$ cat src/rtl/serial_subtractor_if.sv
// Start/done handshake and operand/result bus of the bit-serial subtractor.
interface serial_subtractor_if #(
  parameter int unsigned WIDTH = 8
);
  logic             start;
  logic [WIDTH-1:0] a;
  logic [WIDTH-1:0] b;
  logic             busy;
  logic             done;
  logic [WIDTH-1:0] diff;
  logic             borrow;

  // Requester side: issues operands and start, observes status and result.
  modport master (
    output start, a, b,
    input  busy, done, diff, borrow
  );

  // Subtractor side.
  modport slave (
    input  start, a, b,
    output busy, done, diff, borrow
  );
endinterface

$ cat src/rtl/serial_subtractor.sv
// Bit-serial unsigned subtractor: one full-subtract cell plus a borrow flop,
// LSB first, WIDTH+1 cycles from accepted start to the done pulse.
module serial_subtractor #(
  parameter int unsigned WIDTH = 8
) (
  input logic                clk,
  input logic                rst,
  serial_subtractor_if.slave bus
);

  localparam int unsigned CntW = $clog2(WIDTH + 1);
  localparam logic [CntW-1:0] LastCnt = CntW'(WIDTH - 1);

  typedef enum logic [1:0] {StIdle, StShift, StDone} state_e;

  state_e           state_q;
  logic [WIDTH-1:0] sa_q;
  logic [WIDTH-1:0] sb_q;
  logic [WIDTH-1:0] res_q;
  logic             bor_q;
  logic [CntW-1:0]  cnt_q;
  logic             busy_q;
  logic             done_q;
  logic [WIDTH-1:0] diff_q;
  logic             borrow_q;

  logic             bit_x;
  logic             bit_y;
  logic             bit_d;
  logic             bit_bout;
  logic [WIDTH-1:0] res_next;

  // Full-subtract cell: two half-subtract stages with their borrows ORed.
  always_comb begin
    bit_x    = sa_q[0];
    bit_y    = sb_q[0];
    bit_d    = bit_x ^ bit_y ^ bor_q;
    bit_bout = (~bit_x & bit_y) | (~(bit_x ^ bit_y) & bor_q);
    res_next = {bit_d, res_q[WIDTH-1:1]};
  end

  // Control FSM with datapath and registered status/result outputs.
  always_ff @(posedge clk) begin
    if (rst) begin
      state_q  <= StIdle;
      sa_q     <= '0;
      sb_q     <= '0;
      res_q    <= '0;
      bor_q    <= 1'b0;
      cnt_q    <= '0;
      busy_q   <= 1'b0;
      done_q   <= 1'b0;
      diff_q   <= '0;
      borrow_q <= 1'b0;
    end else begin
      done_q <= 1'b0;
      unique case (state_q)
        // DONE accepts start exactly like IDLE so back-to-back runs lose no cycle.
        StIdle, StDone: begin
          if (bus.start) begin
            sa_q    <= bus.a;
            sb_q    <= bus.b;
            bor_q   <= 1'b0;
            cnt_q   <= '0;
            busy_q  <= 1'b1;
            state_q <= StShift;
          end else begin
            busy_q  <= 1'b0;
            state_q <= StIdle;
          end
        end
        StShift: begin
          sa_q  <= sa_q >> 1;
          sb_q  <= sb_q >> 1;
          res_q <= res_next;
          bor_q <= bit_bout;
          cnt_q <= cnt_q + CntW'(1);
          // Last bit: publish the completed result alongside the done pulse.
          if (cnt_q == LastCnt) begin
            busy_q   <= 1'b0;
            done_q   <= 1'b1;
            diff_q   <= res_next;
            borrow_q <= bit_bout;
            state_q  <= StDone;
          end
        end
        default: begin
          busy_q  <= 1'b0;
          state_q <= StIdle;
        end
      endcase
    end
  end

  assign bus.busy   = busy_q;
  assign bus.done   = done_q;
  assign bus.diff   = diff_q;
  assign bus.borrow = borrow_q;

endmodule

$ cat src/flat_wrapper.sv
// flat-port wrapper written by rule: the top's interface ports become plain ports
module serial_subtractor_flat 
#(
  parameter int unsigned WIDTH = 8
)
  (clk, rst, bus_start, bus_a, bus_b, bus_busy, bus_done, bus_diff, bus_borrow);
  serial_subtractor_if #(.WIDTH(WIDTH)) bus_i ();
  input logic clk;
  input logic rst;
  input wire logic [$bits(bus_i.start)-1:0] bus_start;
  input wire logic [$bits(bus_i.a)-1:0] bus_a;
  input wire logic [$bits(bus_i.b)-1:0] bus_b;
  output wire logic [$bits(bus_i.busy)-1:0] bus_busy;
  output wire logic [$bits(bus_i.done)-1:0] bus_done;
  output wire logic [$bits(bus_i.diff)-1:0] bus_diff;
  output wire logic [$bits(bus_i.borrow)-1:0] bus_borrow;
  assign bus_i.start = bus_start;
  assign bus_i.a = bus_a;
  assign bus_i.b = bus_b;
  assign bus_busy = bus_i.busy;
  assign bus_done = bus_i.done;
  assign bus_diff = bus_i.diff;
  assign bus_borrow = bus_i.borrow;
  serial_subtractor #(.WIDTH(WIDTH)) u_core (.clk(clk), .rst(rst), .bus(bus_i));
endmodule
$ cat config.mk
export PLATFORM = ihp-sg13g2
export DESIGN_NAME = serial_subtractor_flat
export DESIGN_NICKNAME = d
export VERILOG_FILES = /design/src/rtl/serial_subtractor_if.sv /design/src/rtl/serial_subtractor.sv /design/src/flat_wrapper.sv
export SDC_FILE = /design/constraint.sdc
export NUM_CORES = 1
export LEC_CHECK = 0
export BUFFER_PORTS_ARGS = -buffer_cell sg13g2_buf_4
export CAP_MARGIN = 10
export CORE_MARGIN = 25
export CORE_UTILIZATION = 40
export DETAILED_ROUTE_END_ITERATION = 8
export HOLD_SLACK_MARGIN = 0.08
export PLACE_DENSITY_LB_ADDON = 0.08
export SLEW_MARGIN = 20
export SYNTH_ARGS = -nofsm -noshare
export SYNTH_HDL_FRONTEND = slang
export SYNTH_SLANG_ARGS = --single-unit
$ cat constraint.sdc
create_clock -name clk -period 0.8 [get_ports clk]
set_input_delay 0.04 -clock clk [delete_from_list [all_inputs] [get_ports clk]]
set_output_delay 0.04 -clock clk [all_outputs]
set_load 0.02 [all_outputs]
# [Yosys cells after proc, flatten, opt, wreduce, memory -nomap -nowiden]
# Cells that the tools add are included.
[classes] n_addsub=1 eq_ne=5 muxes=15 bitwise_logic=8 reduce_logical=6
[ops] operator="case mux 8 bit (2 select lines)" n=2
[ops] operator="two-way mux 8 bit" n=2
[ops] operator="case mux 4 bit (2 select lines)" n=1
[ops] operator="two-way mux 1 bit" n=5
[ops] operator="adder 4 x 1 -> 4 bit, second input constant" n=1
[ops] operator="equality test 4 x 3 -> 1 bit, second input constant" n=1
[ops] operator="two-way mux 4 bit" n=1
[ops] operator="case mux 1 bit (2 select lines)" n=2
[ops] operator="case mux 2 bit (2 select lines)" n=1
[ops] operator="AND reduction 2 bit" n=2
[ops] operator="OR reduction 2 bit" n=2
[ops] operator="NOT 1 bit" n=3
[ops] operator="AND 1 bit" n=2
[ops] operator="equality test 2 x 1 -> 1 bit, second input constant" n=1
[ops] operator="equality test 2 bit, second input constant" n=1
[ops] operator="zero test 2 bit" n=1
[ops] operator="two-way mux 2 bit" n=1
[ops] operator="!= test 2 x 1 -> 1 bit, second input constant" n=1
[ops] operator="!= test 2 bit, second input constant" n=1
[ops] operator="nonzero test 2 bit" n=1
[ops] operator="bitwise XOR 1 bit" n=2
[ops] operator="bitwise OR 1 bit" n=1
[word_totals] regBits=42

# [Longest topological paths before layout]
# Gate-level depths: netlist of run 1.
[depth] ltp_word=5 mapped_depth=6 mapped_depth_nobuf=4

# [Least setup slack after synthesis of run 1]
# Ideal clock, no wire load.
[synth_timing] path_kind="reg-to-reg" start="register u_core.state_q[0]" end="register u_core.borrow_q (netlist: u_core.bus.borrow)" setup_ns=0.130 t_arrival_ns=0.787 slack_ns=-0.117 stages_incl_launch_ff=7 path_buffers=2 cell_sequence="dfrbpq_1 -> nor2b_2 -> buf_8 -> and3_1 -> buf_8 -> nor2_1 -> nor3_1"
[synth_between] elab_chain_cells=2
[synth_lines] element="from (decl)" line="serial_subtractor.sv:16" source="state_e state_q;"
[synth_lines] element="from (signal assigned)" line="serial_subtractor.sv:45" source="state_q <= StIdle;"
[synth_lines] element="from (signal assigned)" line="serial_subtractor.sv:66" source="state_q <= StShift;"
[synth_lines] element="from (signal assigned)" line="serial_subtractor.sv:69" source="state_q <= StIdle;"
[synth_lines] element="equality test 2 x 1 -> 1 bit" line="serial_subtractor.sv:57" source="unique case (state_q)"
[synth_lines] element="AND reduction 2 bit (no source line)"
[synth_lines] element="to (signal assigned)" line="serial_subtractor.sv:83" source="borrow_q <= bit_bout;"
[synth_lines] element="to (decl)" line="serial_subtractor.sv:25" source="logic borrow_q;"
# No other way between the ends.
# A chain may end at the register's enable or synchronous reset.

# [Worst setup path after layout of run 1]
[layout_timing] start="register u_core.state_q[0]" end="register u_core.cnt_q[1]"
[layout_between] elab_chain_cells=4 elab_cells_between_ends=8 classes_between="3 x eq/ne; 1 x mux; 4 x reduce/logical"
[layout_lines] element="equality test 2 bit / zero test 2 bit (equally long branches)" line="serial_subtractor.sv:57"
[layout_lines] element="OR reduction 2 bit" line="serial_subtractor.sv:57"
[layout_lines] element="!= test 2 bit (no source line) / nonzero test 2 bit (equally long branches)"
[layout_lines] element="AND reduction 2 bit (no source line)"
[layout_lines] element="to (signal assigned)" line="serial_subtractor.sv:77" source="cnt_q <= cnt_q + CntW'(1);"
[layout_lines] element="to (decl)" line="serial_subtractor.sv:21" source="logic [CntW-1:0] cnt_q;"
# Several ways; a longest one is shown, not always the timed one.

==> metrics.cfg, run 1 <==
[die]
chipWidth_um = 143
boundaryPins = 30
tapCellCount = 0
initial_utilization_pct = 41.2
std_cell_rows = 24
dieArea_sq_um = 20300
fp.coreArea_sq_um = 8320
die_y_um = 143

[setup_path]
critical_path_class = reg2reg
maximum_fanout_along_the_worst_path = 6
regToRegSetupSlack_ps = -120
reg2regPathDepth = 6
critical_path_required_ps = 910
setup.worst_path.end_class = register
worstReg2RegEnd = u_core.cnt_q[1]$_SDFFE_PP0P_
crit_arrival_ps = 1030
critical_path.reg2reg.startpoint = u_core.state_q[0]$_SDFFE_PP0P_
crit_path_start_kind = register

[routing]
via_per_instance_ratio = 4.88
wl_um = 6410
drtIter0Drc = 75
metal4_wirelength_um = 90
post-route-drc-count = 0
detail_route.first_pass.iterations = 4
postRouteAntennaNets = 0
detail_route.wirelength.metal2_um = 3670
wirelength_per_cell_um = 20.0
metal3RoutedLength_um = 2650
via_count = 1562

[grt]
number_of_antenna_violations_at_the_first_check_in_global_routing = 0
grt_max_degree = 9
first_pass_grt_wire_length_um = 10100
grt_pass1_vias = 1659
global_route.usage.total_pct = 4.52
global_route_total_overflow = 0

[synthesis]
yosysWarningCount = 1
post_synth_main_area_contributors = sg13g2_dfrbpq_1 57%, sg13g2_nor2_1 8.7%, sg13g2_mux2_1 7.4%
synth-main-ff-cell = sg13g2_dfrbpq_1
post-synth-top-area-cell = sg13g2_dfrbpq_1
synth_sequential_area_ratio_pct = 57.2
post_synth_inst_count = 195
most_numerous_cell_in_the_yosys_netlist = sg13g2_nor2_1
synth.avg_cell_area_sq_um = 17.6
synth_common_cells = 41 x sg13g2_nor2_1, 40 x sg13g2_dfrbpq_1, 31 x sg13g2_nand2_1, 19 x sg13g2_a21oi_1, 16 x sg13g2_nor3_1
synth_cell_types = 21
post_synth_instance_area_sq_um = 3430
ys_seq_elements = 40
synth_largest_type_area_fraction_pct = 57.2

[clock_tree]
clk_latency_ps = 230
number_of_buffers_created_by_cts = 9
clock_tree.root_cell = sg13g2_buf_4
ctsHtreeMaxLevel = 3
cts_max_path_buffers = 2
path_clk_slew_ps = 40
clock_tree_from_tritoncts = done
clock_sinks = 40

[layout]
post_route_cell_area_sq_um = 5170
area_growth_syn_to_layout_pct = 50.7
final_stage_net_count = 334
drive_gt1_share_pct = 38.8
post_layout_util_pct = 62.1
antenna_cells_inserted = 0

[run_status]
outcome = finished, violations left
violated_checks = setup timing

[timing]
layout_worst_path_cycle_share_pct = 115
timing.slew.headroom_pct = 91.6
final-hold-violation-count = 0
fin_crit_ps = 916
finalWorstSetupSlack_ps = -116
fin_skew_ps = 6.82
worst-slew-pin-transition_ps = 210
drv_slew = 0
fmax_mhz = 1090
grt_setup_unrepaired = true
finalSetupViolations = 39
fanout_violations = 0
whs_ps = 86.9

[power_and_ir_drop]
power.ir.vdd_worst_v = 0.0137
pwr_density_cell_nw_per_um2 = 843
portion_of_total_power_attributed_to_the_clock_network_pct = 22.3
internal_cell_power_w = 0.00363
power.share.combinational_pct = 12.4
net-switching-power_w = 0.000730
sequentialPowerShare_pct = 65.3
power_w = 0.00436
switching_share_pct = 16.8
p_leak_nw = 232

[min_path]
min_delay_path_depth = 4
worstHoldStart = bus_a[0]
min_to = u_core.sa_q[0]$_SDFFE_PP0P_
hold_class = in2reg

[placed_design]
port_buffers = 29
hpwl_um = 4710
gp_congestion = 0.481
postPlaceCellArea_sq_um = 4370

[run]
drv.max_cap_violation_count = 0

-- worst max-delay path, stage by stage (launching register included) --
cell and delay, ps:
sg13g2_dfrbpq_2 190, sg13g2_nor2b_2 180, sg13g2_buf_1 120, sg13g2_nor2_2 40, sg13g2_buf_2 90, sg13g2_o21ai_1 110
sg13g2_a21oi_1 70
-- logic make-up (layout without fill, tap and decap cells) --
kind of cell           count (synthesis)  count (layout)  synth area share, %
other                                  1              40                0.212
AO/OA/AOI/OAI                         24              24                 6.51
buffers and inverters                 14             100                 4.50
AND/OR/NAND/NOR                       99              99                 22.9
flip-flops                            40              40                 57.2
multiplexers                          14              14                 7.41
XOR/XNOR                               3               3                 1.27
-- timing repair --
| item | in CTS | in global routing |
|---|---|---|
| pin swaps | 10 | 9 |
| hold endpoints to repair | 11 | 5 |
| gates resized for setup | 36 | 38 |
| hold buffers | 3 | 5 |
| setup buffers | 5 | 5 |
| endpoints found under the setup margin | 39 | 40 |
-- state kept, by name, indices dropped and copies added, names as in the netlist --
| register | cells |
|---|---|
| u_core.bus.diff | 8 |
| u_core.res_q | 7 |
| u_core.sa_q | 8 |
| u_core.cnt_q | 4 |
| u_core.sb_q | 8 |
| u_core.bus.done | 1 |
| u_core.bus.borrow | 1 |
| u_core.bor_q | 1 |
| u_core.state_q | 2 |
-- per-layer routing --
| layer | global-route usage (%) | part of all wire (%) | up-vias |
|---|---|---|---|
| Metal1 | - | - | 882 |
| Metal2 | 11.5 | 57 | 663 |
| Metal3 | 7.13 | 41 | 17 |
| Metal4 | 0 | 1.4 | 0 |
| Metal5 | 0 | 0 | - |
-- cells in the final DEF, fill, tap and decap left out --
master,synthesis,routed
sg13g2_buf_16,0,2
sg13g2_nor2b_2,2,2
sg13g2_nand3b_1,2,2
sg13g2_nor3_1,16,9
sg13g2_o21ai_1,2,2
sg13g2_nand3_1,2,2
sg13g2_nand2_2,0,19
sg13g2_nor3_2,0,7
sg13g2_buf_1,7,31
sg13g2_tiehi,1,40
sg13g2_dfrbpq_1,40,39
sg13g2_a21oi_2,0,15
sg13g2_mux2_1,14,14
sg13g2_and3_2,0,1
sg13g2_nand2_1,31,12
sg13g2_dfrbpq_2,0,1
sg13g2_and2_1,2,2
sg13g2_nand2b_1,1,1
sg13g2_a21oi_1,19,4
sg13g2_dlygate4sd3_1,0,8
sg13g2_buf_8,2,9
sg13g2_nor2_2,0,18
sg13g2_nor2b_1,1,1
sg13g2_a22oi_1,3,3
sg13g2_xnor2_1,3,3
sg13g2_buf_2,3,8
sg13g2_buf_4,2,42
sg13g2_nor2_1,41,23
-- layout make-up --
cell class	instances	area [sq um]
flip-flops and latches	40	1960
repair buffers	84	1160
fillers	441	3150
clock buffers	16	181
tie cells	40	290
multi-input cells	140	1570
-- power by group through the flow --
stage / sequential [W] / clock (W) / combinational, W
4_1_cts: 0.00285 / 0.00101 / 0.000461
5_1_grt: 0.00285 / 0.00109 / 0.000595
6_report: 0.00284 / 0.000970 / 0.000541
3_3_place_gp: 0.00288 / 0 / 0.000393
2_1_floorplan: 0.00287 / 0 / 0.000244
3_5_place_dp: 0.00288 / 0 / 0.000396
-- stage by stage --
stage	TNS, ps	cells	setup slack [ps]
finish	-2350	320	-116
global route	-4750	320	-178
CTS	-1750	311	-95.6
detailed placement	-1780	287	-127
global placement	-1850	287	-122
floorplan	-563	234	-61.3
-- worst max-delay path by stage --
stage                                         from                              end  slack, ps  cells after the start
floorplan           u_core.state_q[0]$_SDFFE_PP0P_  u_core.bus.diff[6]$_SDFFE_PP0P_        -60                      6
global placement    u_core.state_q[0]$_SDFFE_PP0P_      u_core.sb_q[4]$_SDFFE_PP0P_       -120                      5
detailed placement  u_core.state_q[0]$_SDFFE_PP0P_      u_core.sa_q[2]$_SDFFE_PP0P_       -130                      5
CTS                 u_core.state_q[0]$_SDFFE_PP0P_      u_core.sa_q[2]$_SDFFE_PP0P_       -100                      5
global route        u_core.state_q[0]$_SDFFE_PP0P_     u_core.cnt_q[1]$_SDFFE_PP0P_       -180                      6
finish              u_core.state_q[0]$_SDFFE_PP0P_     u_core.cnt_q[1]$_SDFFE_PP0P_       -120                      6
Note: power is estimated with default switching activity, not from simulation.
==> inputs of run 2 (changes only) <==
- ABC_AREA: default -> 1
==> run 2 against run 1 <==
Compared with the run above: the flow finishes with violations (hold timing, setup timing); setup slack improved by 92 ps; clock-buffer cell count is the same; clock power up 2%; critical path depth stayed put; cell area shrank 3.0%; power up 1.1%; global-route usage fell by 0.28 points; flip-flop and latch count unchanged; hold slack worse by 130 ps; non-clock buffer count is 5 lower; combinational power fell by 4.1%; clock skew shrank 3.5 ps; largest power group unchanged; highest routed layer unchanged.
==> metrics.cfg, run 2 <==
[die]
dieArea_sq_um = 20800  ; +2.3%
boundaryPins = 30  ; unchanged
die_y_um = 144  ; +1.1%
chipWidth_um = 144  ; +1.1%
initial_utilization_pct = 41.8  ; +0.59 points
fp.coreArea_sq_um = 8490  ; +2.1%
std_cell_rows = 24  ; unchanged
tapCellCount = 0  ; unchanged

[power_and_ir_drop]
power.ir.vdd_worst_v = 0.00991  ; -27%
sequentialPowerShare_pct = 65.8  ; +0.5 points
pwr_density_cell_nw_per_um2 = 879  ; +4.2%
net-switching-power_w = 0.000777  ; +6.5%
portion_of_total_power_attributed_to_the_clock_network_pct = 22.4  ; about the same
power.share.combinational_pct = 11.8  ; -0.6 points
p_leak_nw = 254  ; +9.5%
switching_share_pct = 17.7  ; +0.89 points
internal_cell_power_w = 0.00363  ; about the same

[placed_design]
gp_congestion = 0.461  ; -4.1%
port_buffers = 29  ; unchanged
hpwl_um = 4640  ; -1.5%
placedCellCount = 294  ; +2.4%

[run_status]
violated_checks = hold timing, setup timing
outcome = finished, violations left

[setup_path]
crit_arrival_ps = 930  ; -100 ps
cp_slowest_stage_delay_ps = 210  ; +20 ps
crit_path_start_kind = register
setup.worst_path.end_class = register
critical_path.slowest_cell = sg13g2_dfrbpq_2
maximum_fanout_along_the_worst_path = 8  ; +2
critical_path_class = reg2reg
critPathTopFamily = buffers and inverters
critical_path.n_buffers_inverters = 4  ; +2
critical_path_required_ps = 900  ; about the same
worst_path_cell_trace = nand2_2 > buf_8 > buf_2 > buf_8 > buf_2 > a21oi_1

[timing]
drv_slew = 0  ; unchanged
fin_skew_ps = 3.33  ; -3.50 ps
timing.slew.headroom_pct = 93.5  ; +1.9 points
whs_ps = -42.2  ; -129 ps
finalWorstSetupSlack_ps = -23.8  ; +92.2 ps
finalSetupViolations = 12  ; -69%
fanout_violations = 0  ; unchanged
fmax_mhz = 1210  ; +11%
worst-slew-pin-transition_ps = 163  ; -47.0 ps
fin_crit_ps = 824  ; -92.2 ps
layout_worst_path_cycle_share_pct = 103  ; -12 points
final-hold-violation-count = 3  ; +3
grt_setup_unrepaired = true

[min_path]
hold_class = in2reg

[synthesis]
synth-main-ff-cell = sg13g2_dfrbpq_1
ys_seq_elements = 40  ; unchanged
post-synth-top-area-cell = sg13g2_dfrbpq_1
synth_common_cells = 40 x sg13g2_dfrbpq_1, 28 x sg13g2_o21ai_1, 23 x sg13g2_nand2_1, 17 x sg13g2_nor2_1
post_synth_inst_count = 209  ; +7.2%
yosysWarningCount = 1  ; unchanged
post_synth_main_area_contributors = sg13g2_dfrbpq_1 55%, sg13g2_o21ai_1 7.2%, sg13g2_nand2_1 4.7%
most_numerous_cell_in_the_yosys_netlist = sg13g2_dfrbpq_1
post_synth_instance_area_sq_um = 3550  ; +3.5%
synth_cell_types = 23  ; +9.5%
synth.avg_cell_area_sq_um = 17.0  ; -3.4%
synth_largest_type_area_fraction_pct = 55.2  ; -2.0 points
synth_sequential_area_ratio_pct = 55.2  ; -2.0 points

[routing]
detail_route.first_pass.iterations = 4  ; unchanged
post-route-drc-count = 0  ; unchanged
via_count = 1628  ; +4.2%
via_per_instance_ratio = 4.93  ; +1.1%
postRouteAntennaNets = 0  ; unchanged
wirelength_per_cell_um = 19.0  ; -5.0%
wl_um = 6280  ; -2.0%
drtIter0Drc = 100  ; +33%

[clock_tree]
clock_sinks = 40  ; unchanged
path_clk_slew_ps = 50  ; about the same
cts_max_path_buffers = 2  ; unchanged
clk_latency_ps = 230  ; about the same
number_of_buffers_created_by_cts = 9  ; unchanged
clock_tree_from_tritoncts = done
ctsHtreeMaxLevel = 3  ; unchanged
clock_tree.root_cell = sg13g2_buf_4
cts.hold.buffers_added = 14  ; +11

[layout]
antenna_cells_inserted = 0  ; unchanged
mostFrequentLayoutCell = sg13g2_buf_4
drive_gt1_share_pct = 30.9  ; -7.8 points
instances_no_fill = 330  ; +3.1%
sequential_cell_area_sq_um = 1970  ; +0.37%
multi_input_area_sq_um = 1360  ; -14%
area_growth_syn_to_layout_pct = 41.2
num-fill-cells = 448  ; +1.6%
layout.cells.most_common_list = 41 x sg13g2_buf_4, 40 x sg13g2_tiehi, 35 x sg13g2_dfrbpq_1
final_stage_net_count = 344  ; +3.0%

[grt]
grt_pass1_vias = 1738  ; +4.8%
first_pass_grt_wire_length_um = 9970  ; -0.86%
number_of_antenna_violations_at_the_first_check_in_global_routing = 0  ; unchanged
global_route_total_overflow = 0  ; unchanged
global_route.usage.total_pct = 4.25  ; -0.28 points
grt_max_degree = 9  ; unchanged

[run]
drv.max_cap_violation_count = 0  ; unchanged

## run 2: changes by cell type in the layout (fill, tap and decap cells not counted), sizes merged, moves of 5 or more
cell,delta
nand2,-5
nor2,-16
nand4,+6
inv,+18
mux2,-14
dlygate4sd3,+6
nor3,+6
o21ai,+26
nand3,+6
buf,-11
## run 2: path summary, 6_finish.rpt
| kind | startpoint | endpoint | slack [ps] | cells past startpoint |
|---|---|---|---|---|
| hold / removal | rst | u_core.sb_q[7]$_SDFFE_PP0P_ | -40 | 2 |
| setup reg to reg | u_core.state_q[0]$_SDFFE_PP0P_ | u_core.res_q[6]$_SDFFE_PP0P_ | -20 | 6 |
| setup / recovery | u_core.state_q[0]$_SDFFE_PP0P_ | u_core.res_q[6]$_SDFFE_PP0P_ | -20 | 6 |
| hold reg to reg | u_core.bus.diff[6]$_SDFFE_PP0P_ | u_core.bus.diff[6]$_SDFFE_PP0P_ | 300 | 2 |
## run 2: area by class of cell
class / instances / area share [%]
clock buffers: 16 / 3.62
inverters: 18 / 2.24
multi-input cells: 137 / 27.1
flip-flops and latches: 40 / 39.3
tie cells: 40 / 5.79
repair buffers: 79 / 21.9
## run 2: repair_timing
action,4_1_cts,5_1_grt
setup endpoints to repair,29,40
endpoints found under the hold margin,18,4
setup buffers,1,5
pin swaps,9,16
resized for setup,7,26
gates cloned,0,0
## run 2: per-layer routing
| layer | vias up | global-route usage [%] | wire (um) | share of wire [%] |
|---|---|---|---|---|
| Metal1 | 929 | - | - | - |
| Metal2 | 676 | 10.1 | 3270 | 52 |
| Metal3 | 23 | 7.17 | 2780 | 44 |
| Metal4 | 0 | 0 | 230 | 3.7 |
| Metal5 | - | 0 | 0 | 0 |
## run 2: cell families after synthesis
group / synth area share, %
flip-flops: 55.2
other: 0.205
AND/OR/NAND/NOR: 23.8
buffers and inverters: 8.38
AO/OA/AOI/OAI: 11.6
XOR/XNOR: 0.818
## run 2: stage by stage
stage          setup WS (ps)  utilization (%)  TNS, ps  instance area, sq um  power (W)
2_1_floorplan           3.32                -        0                  3830    0.00320
3_3_place_gp           -37.2             51.7     -179                  4390    0.00334
3_5_place_dp           -50.2             51.7     -321                  4390    0.00334
4_1_cts                -28.5             56.9     -190                  4840    0.00438
5_1_grt                -83.8             59.0    -1580                  5010    0.00459
6_report               -23.8             59.0    -91.4                  5010    0.00440
## run 2: worst reg2reg max path, stage by stage (launching register included)
cell	delay, ps
sg13g2_dfrbpq_2	210
sg13g2_nand2_2	90
sg13g2_buf_8	100
sg13g2_buf_2	80
sg13g2_buf_8	80
sg13g2_buf_2	80
sg13g2_a21oi_1	70
## run 2: power groups by stage
stage / combinational, W / sequential, W / clock, W
finish: 0.000519 / 0.00290 / 0.000985
floorplan: 0.000281 / 0.00292 / 0
detailed placement: 0.000417 / 0.00293 / 0
global route: 0.000571 / 0.00290 / 0.00111
CTS: 0.000469 / 0.00289 / 0.00102
global placement: 0.000414 / 0.00293 / 0
==> inputs of run 3 (changes only) <==
- BUFFER_PORTS_ARGS: -buffer_cell sg13g2_buf_4 -> -buffer_cell sg13g2_buf_2
==> run 3 against run 2 <==
Compared with the run above: the run ends with setup timing unresolved; fmax shrank 2.7%; clock skew grew 2.0 ps; setup slack got worse by 23 ps; global-route usage grew 0.11 points; register-to-register slack got worse by 20 ps; clock power fell by 1%; highest routed layer unchanged; sequential share of layout area is essentially flat; critical path type unchanged; power is 0.30% lower.
==> metrics.cfg, run 3 (synthesis gave the netlist of run 2 again) <==
[die]
initial_utilization_pct = 41.8  ; unchanged
die_y_um = 144  ; unchanged
fp.coreArea_sq_um = 8490  ; unchanged
boundaryPins = 30  ; unchanged
chipWidth_um = 144  ; unchanged
dieArea_sq_um = 20800  ; unchanged
tapCellCount = 0  ; unchanged
std_cell_rows = 24  ; unchanged

[grt]
global_route_total_overflow = 0  ; unchanged
grt_max_degree = 9  ; unchanged
global_route.usage.total_pct = 4.36  ; +0.11 points
number_of_antenna_violations_at_the_first_check_in_global_routing = 0  ; unchanged
grt_pass1_vias = 1771  ; +1.9%
first_pass_grt_wire_length_um = 10300  ; +3.5%

[timing]
grt_setup_unrepaired = true
totalNegativeSetupSlack_ps = -123  ; -31.4 ps
finalWorstSetupSlack_ps = -46.4  ; -22.6 ps
timing.slew.headroom_pct = 93.9  ; +0.40 points
finalSetupViolations = 5  ; -7
layout_worst_path_cycle_share_pct = 106  ; +2.8 points
final-hold-violation-count = 0  ; -3
fmax_mhz = 1180  ; -2.7%
drv_slew = 0  ; unchanged
fanout_violations = 0  ; unchanged
whs_ps = 103  ; +145 ps
fin_skew_ps = 5.29  ; +1.97 ps
worst-slew-pin-transition_ps = 153  ; -10.1 ps
fin_crit_ps = 846  ; +22.6 ps

[setup_path]
critical_path_required_ps = 910  ; about the same
critical_path_class = reg2reg
crit_path_start_kind = register
crit_arrival_ps = 960  ; +30 ps
startpoint = u_core.state_q[0]$_SDFFE_PP0P_
critical_path.reg2reg.startpoint = u_core.state_q[0]$_SDFFE_PP0P_
setup.worst_path.end_class = register
maximum_fanout_along_the_worst_path = 8  ; unchanged

[run]
drv.max_cap_violation_count = 0  ; unchanged

[layout]
num-fill-cells = 469  ; +4.7%
mostFrequentLayoutCell = sg13g2_tiehi
area_growth_syn_to_layout_pct = 40.8
drive_gt1_share_pct = 31.5  ; +0.56 points
layout.cells.most_common_list = 40 x sg13g2_tiehi, 39 x sg13g2_buf_2, 38 x sg13g2_dfrbpq_1
final_stage_net_count = 354  ; +2.9%
sequential_cell_area_sq_um = 1960  ; -0.28%
antenna_cells_inserted = 0  ; unchanged
multi_input_area_sq_um = 1380  ; +1.5%

[clock_tree]
ctsHtreeMaxLevel = 3  ; unchanged
clock_tree_from_tritoncts = done
clk_latency_ps = 230  ; about the same
number_of_buffers_created_by_cts = 9  ; unchanged
clock_tree.root_cell = sg13g2_buf_4
cts_max_path_buffers = 2  ; unchanged
path_clk_slew_ps = 40  ; about the same
clock_sinks = 40  ; unchanged

[placed_design]
place_worst_setup_slack_ps = -79.2  ; -29.0 ps
port_buffers = 29  ; unchanged
hpwl_um = 4800  ; +3.4%
gp_congestion = 0.465  ; +0.91%

[routing]
via_per_instance_ratio = 4.93  ; -0.14%
wl_um = 6520  ; +3.9%
detail_route.first_pass.iterations = 4  ; unchanged
postRouteAntennaNets = 0  ; unchanged
wirelength_per_cell_um = 19.2  ; +0.81%
post-route-drc-count = 0  ; unchanged
via_count = 1675  ; +2.9%
drtIter0Drc = 83  ; -17%

[run_status]
outcome = finished, violations left
violated_checks = setup timing

[min_path]
hold_class = in2reg
worstHoldStart = rst

[power_and_ir_drop]
power.ir.vdd_worst_v = 0.0140  ; +42%
p_leak_nw = 248  ; -2.4%
pwr_density_cell_nw_per_um2 = 879  ; about the same

run 3: changes by cell type in the layout (fill, tap and decap cells not counted), moves of 2 or more:
cell                  before  now
sg13g2_buf_1              24   28
sg13g2_dfrbpq_1           35   38
sg13g2_buf_2               8   39
sg13g2_dfrbpq_2            5    2
sg13g2_nand2_1            18   16
sg13g2_buf_8               7    9
sg13g2_buf_4              41   11
sg13g2_nand2_2             8   10
sg13g2_dlygate4sd3_1      14   17
run 3: metal layers:
metal / share of wire, % / track usage (%) / routed length (um)
Metal2: 55 / 10.5 / 3570
Metal3: 44 / 7.31 / 2880
Metal4: 1.2 / 0 / 76
Metal5: 0 / 0 / 0
run 3: where the power goes:
part / switching [W] / internal, W / total, W
registers: 0.0000491 / 0.00285 / 0.00290
logic: 0.000260 / 0.000264 / 0.000524
clock network: 0.000461 / 0.000510 / 0.000971
total: 0.000770 / 0.00362 / 0.00439
run 3: worst paths after layout:
check / slack [ps] / endpoint / cells past startpoint
worst min-delay path: 100 / u_core.res_q[1]$_SDFFE_PP0P_ / 5
worst max register to register: -50 / u_core.bus.diff[7]$_SDFFE_PP0P_ / 7
worst min register to register: 300 / u_core.bus.diff[2]$_SDFFE_PP0P_ / 2
worst max-delay path: -50 / u_core.bus.diff[7]$_SDFFE_PP0P_ / 7
run 3: through the flow:
step                      power [W]  util (%)  cells  area [sq um]
after floorplan             0.00320         -    248          3830
after global placement      0.00333      50.5    299          4290
after detailed placement    0.00333      50.5    299          4290
after CTS                   0.00437      56.9    336          4830
after global routing        0.00456      58.8    340          5000
final                       0.00439      58.8    340          5000
run 3: repair_timing:
item | 4_1_cts | 5_1_grt
endpoints found under the hold margin | 17 | 0
gates resized for setup | 18 | 21
endpoints found under the setup margin | 30 | 38
setup buffers | 5 | 4
hold buffers | 17 | 0
pin swaps | 6 | 10
run 3: layout make-up:
cell class                 count  area share [%]
timing repair buffer          89            21.4
multi-input combinational    137            27.6
inverter                      18            2.25
tie                           40            5.81
sequential                    40            39.3
clock buffer                  16            3.63
run 3: critical path, stage by stage, from the launching register on:
cell and delay, ps:
sg13g2_dfrbpq_2 200, sg13g2_nand2_2 110, sg13g2_inv_4 60, sg13g2_nand3_1 90, sg13g2_buf_4 120, sg13g2_nand2_2 30, sg13g2_nand2_2 50, sg13g2_nor2_2 70
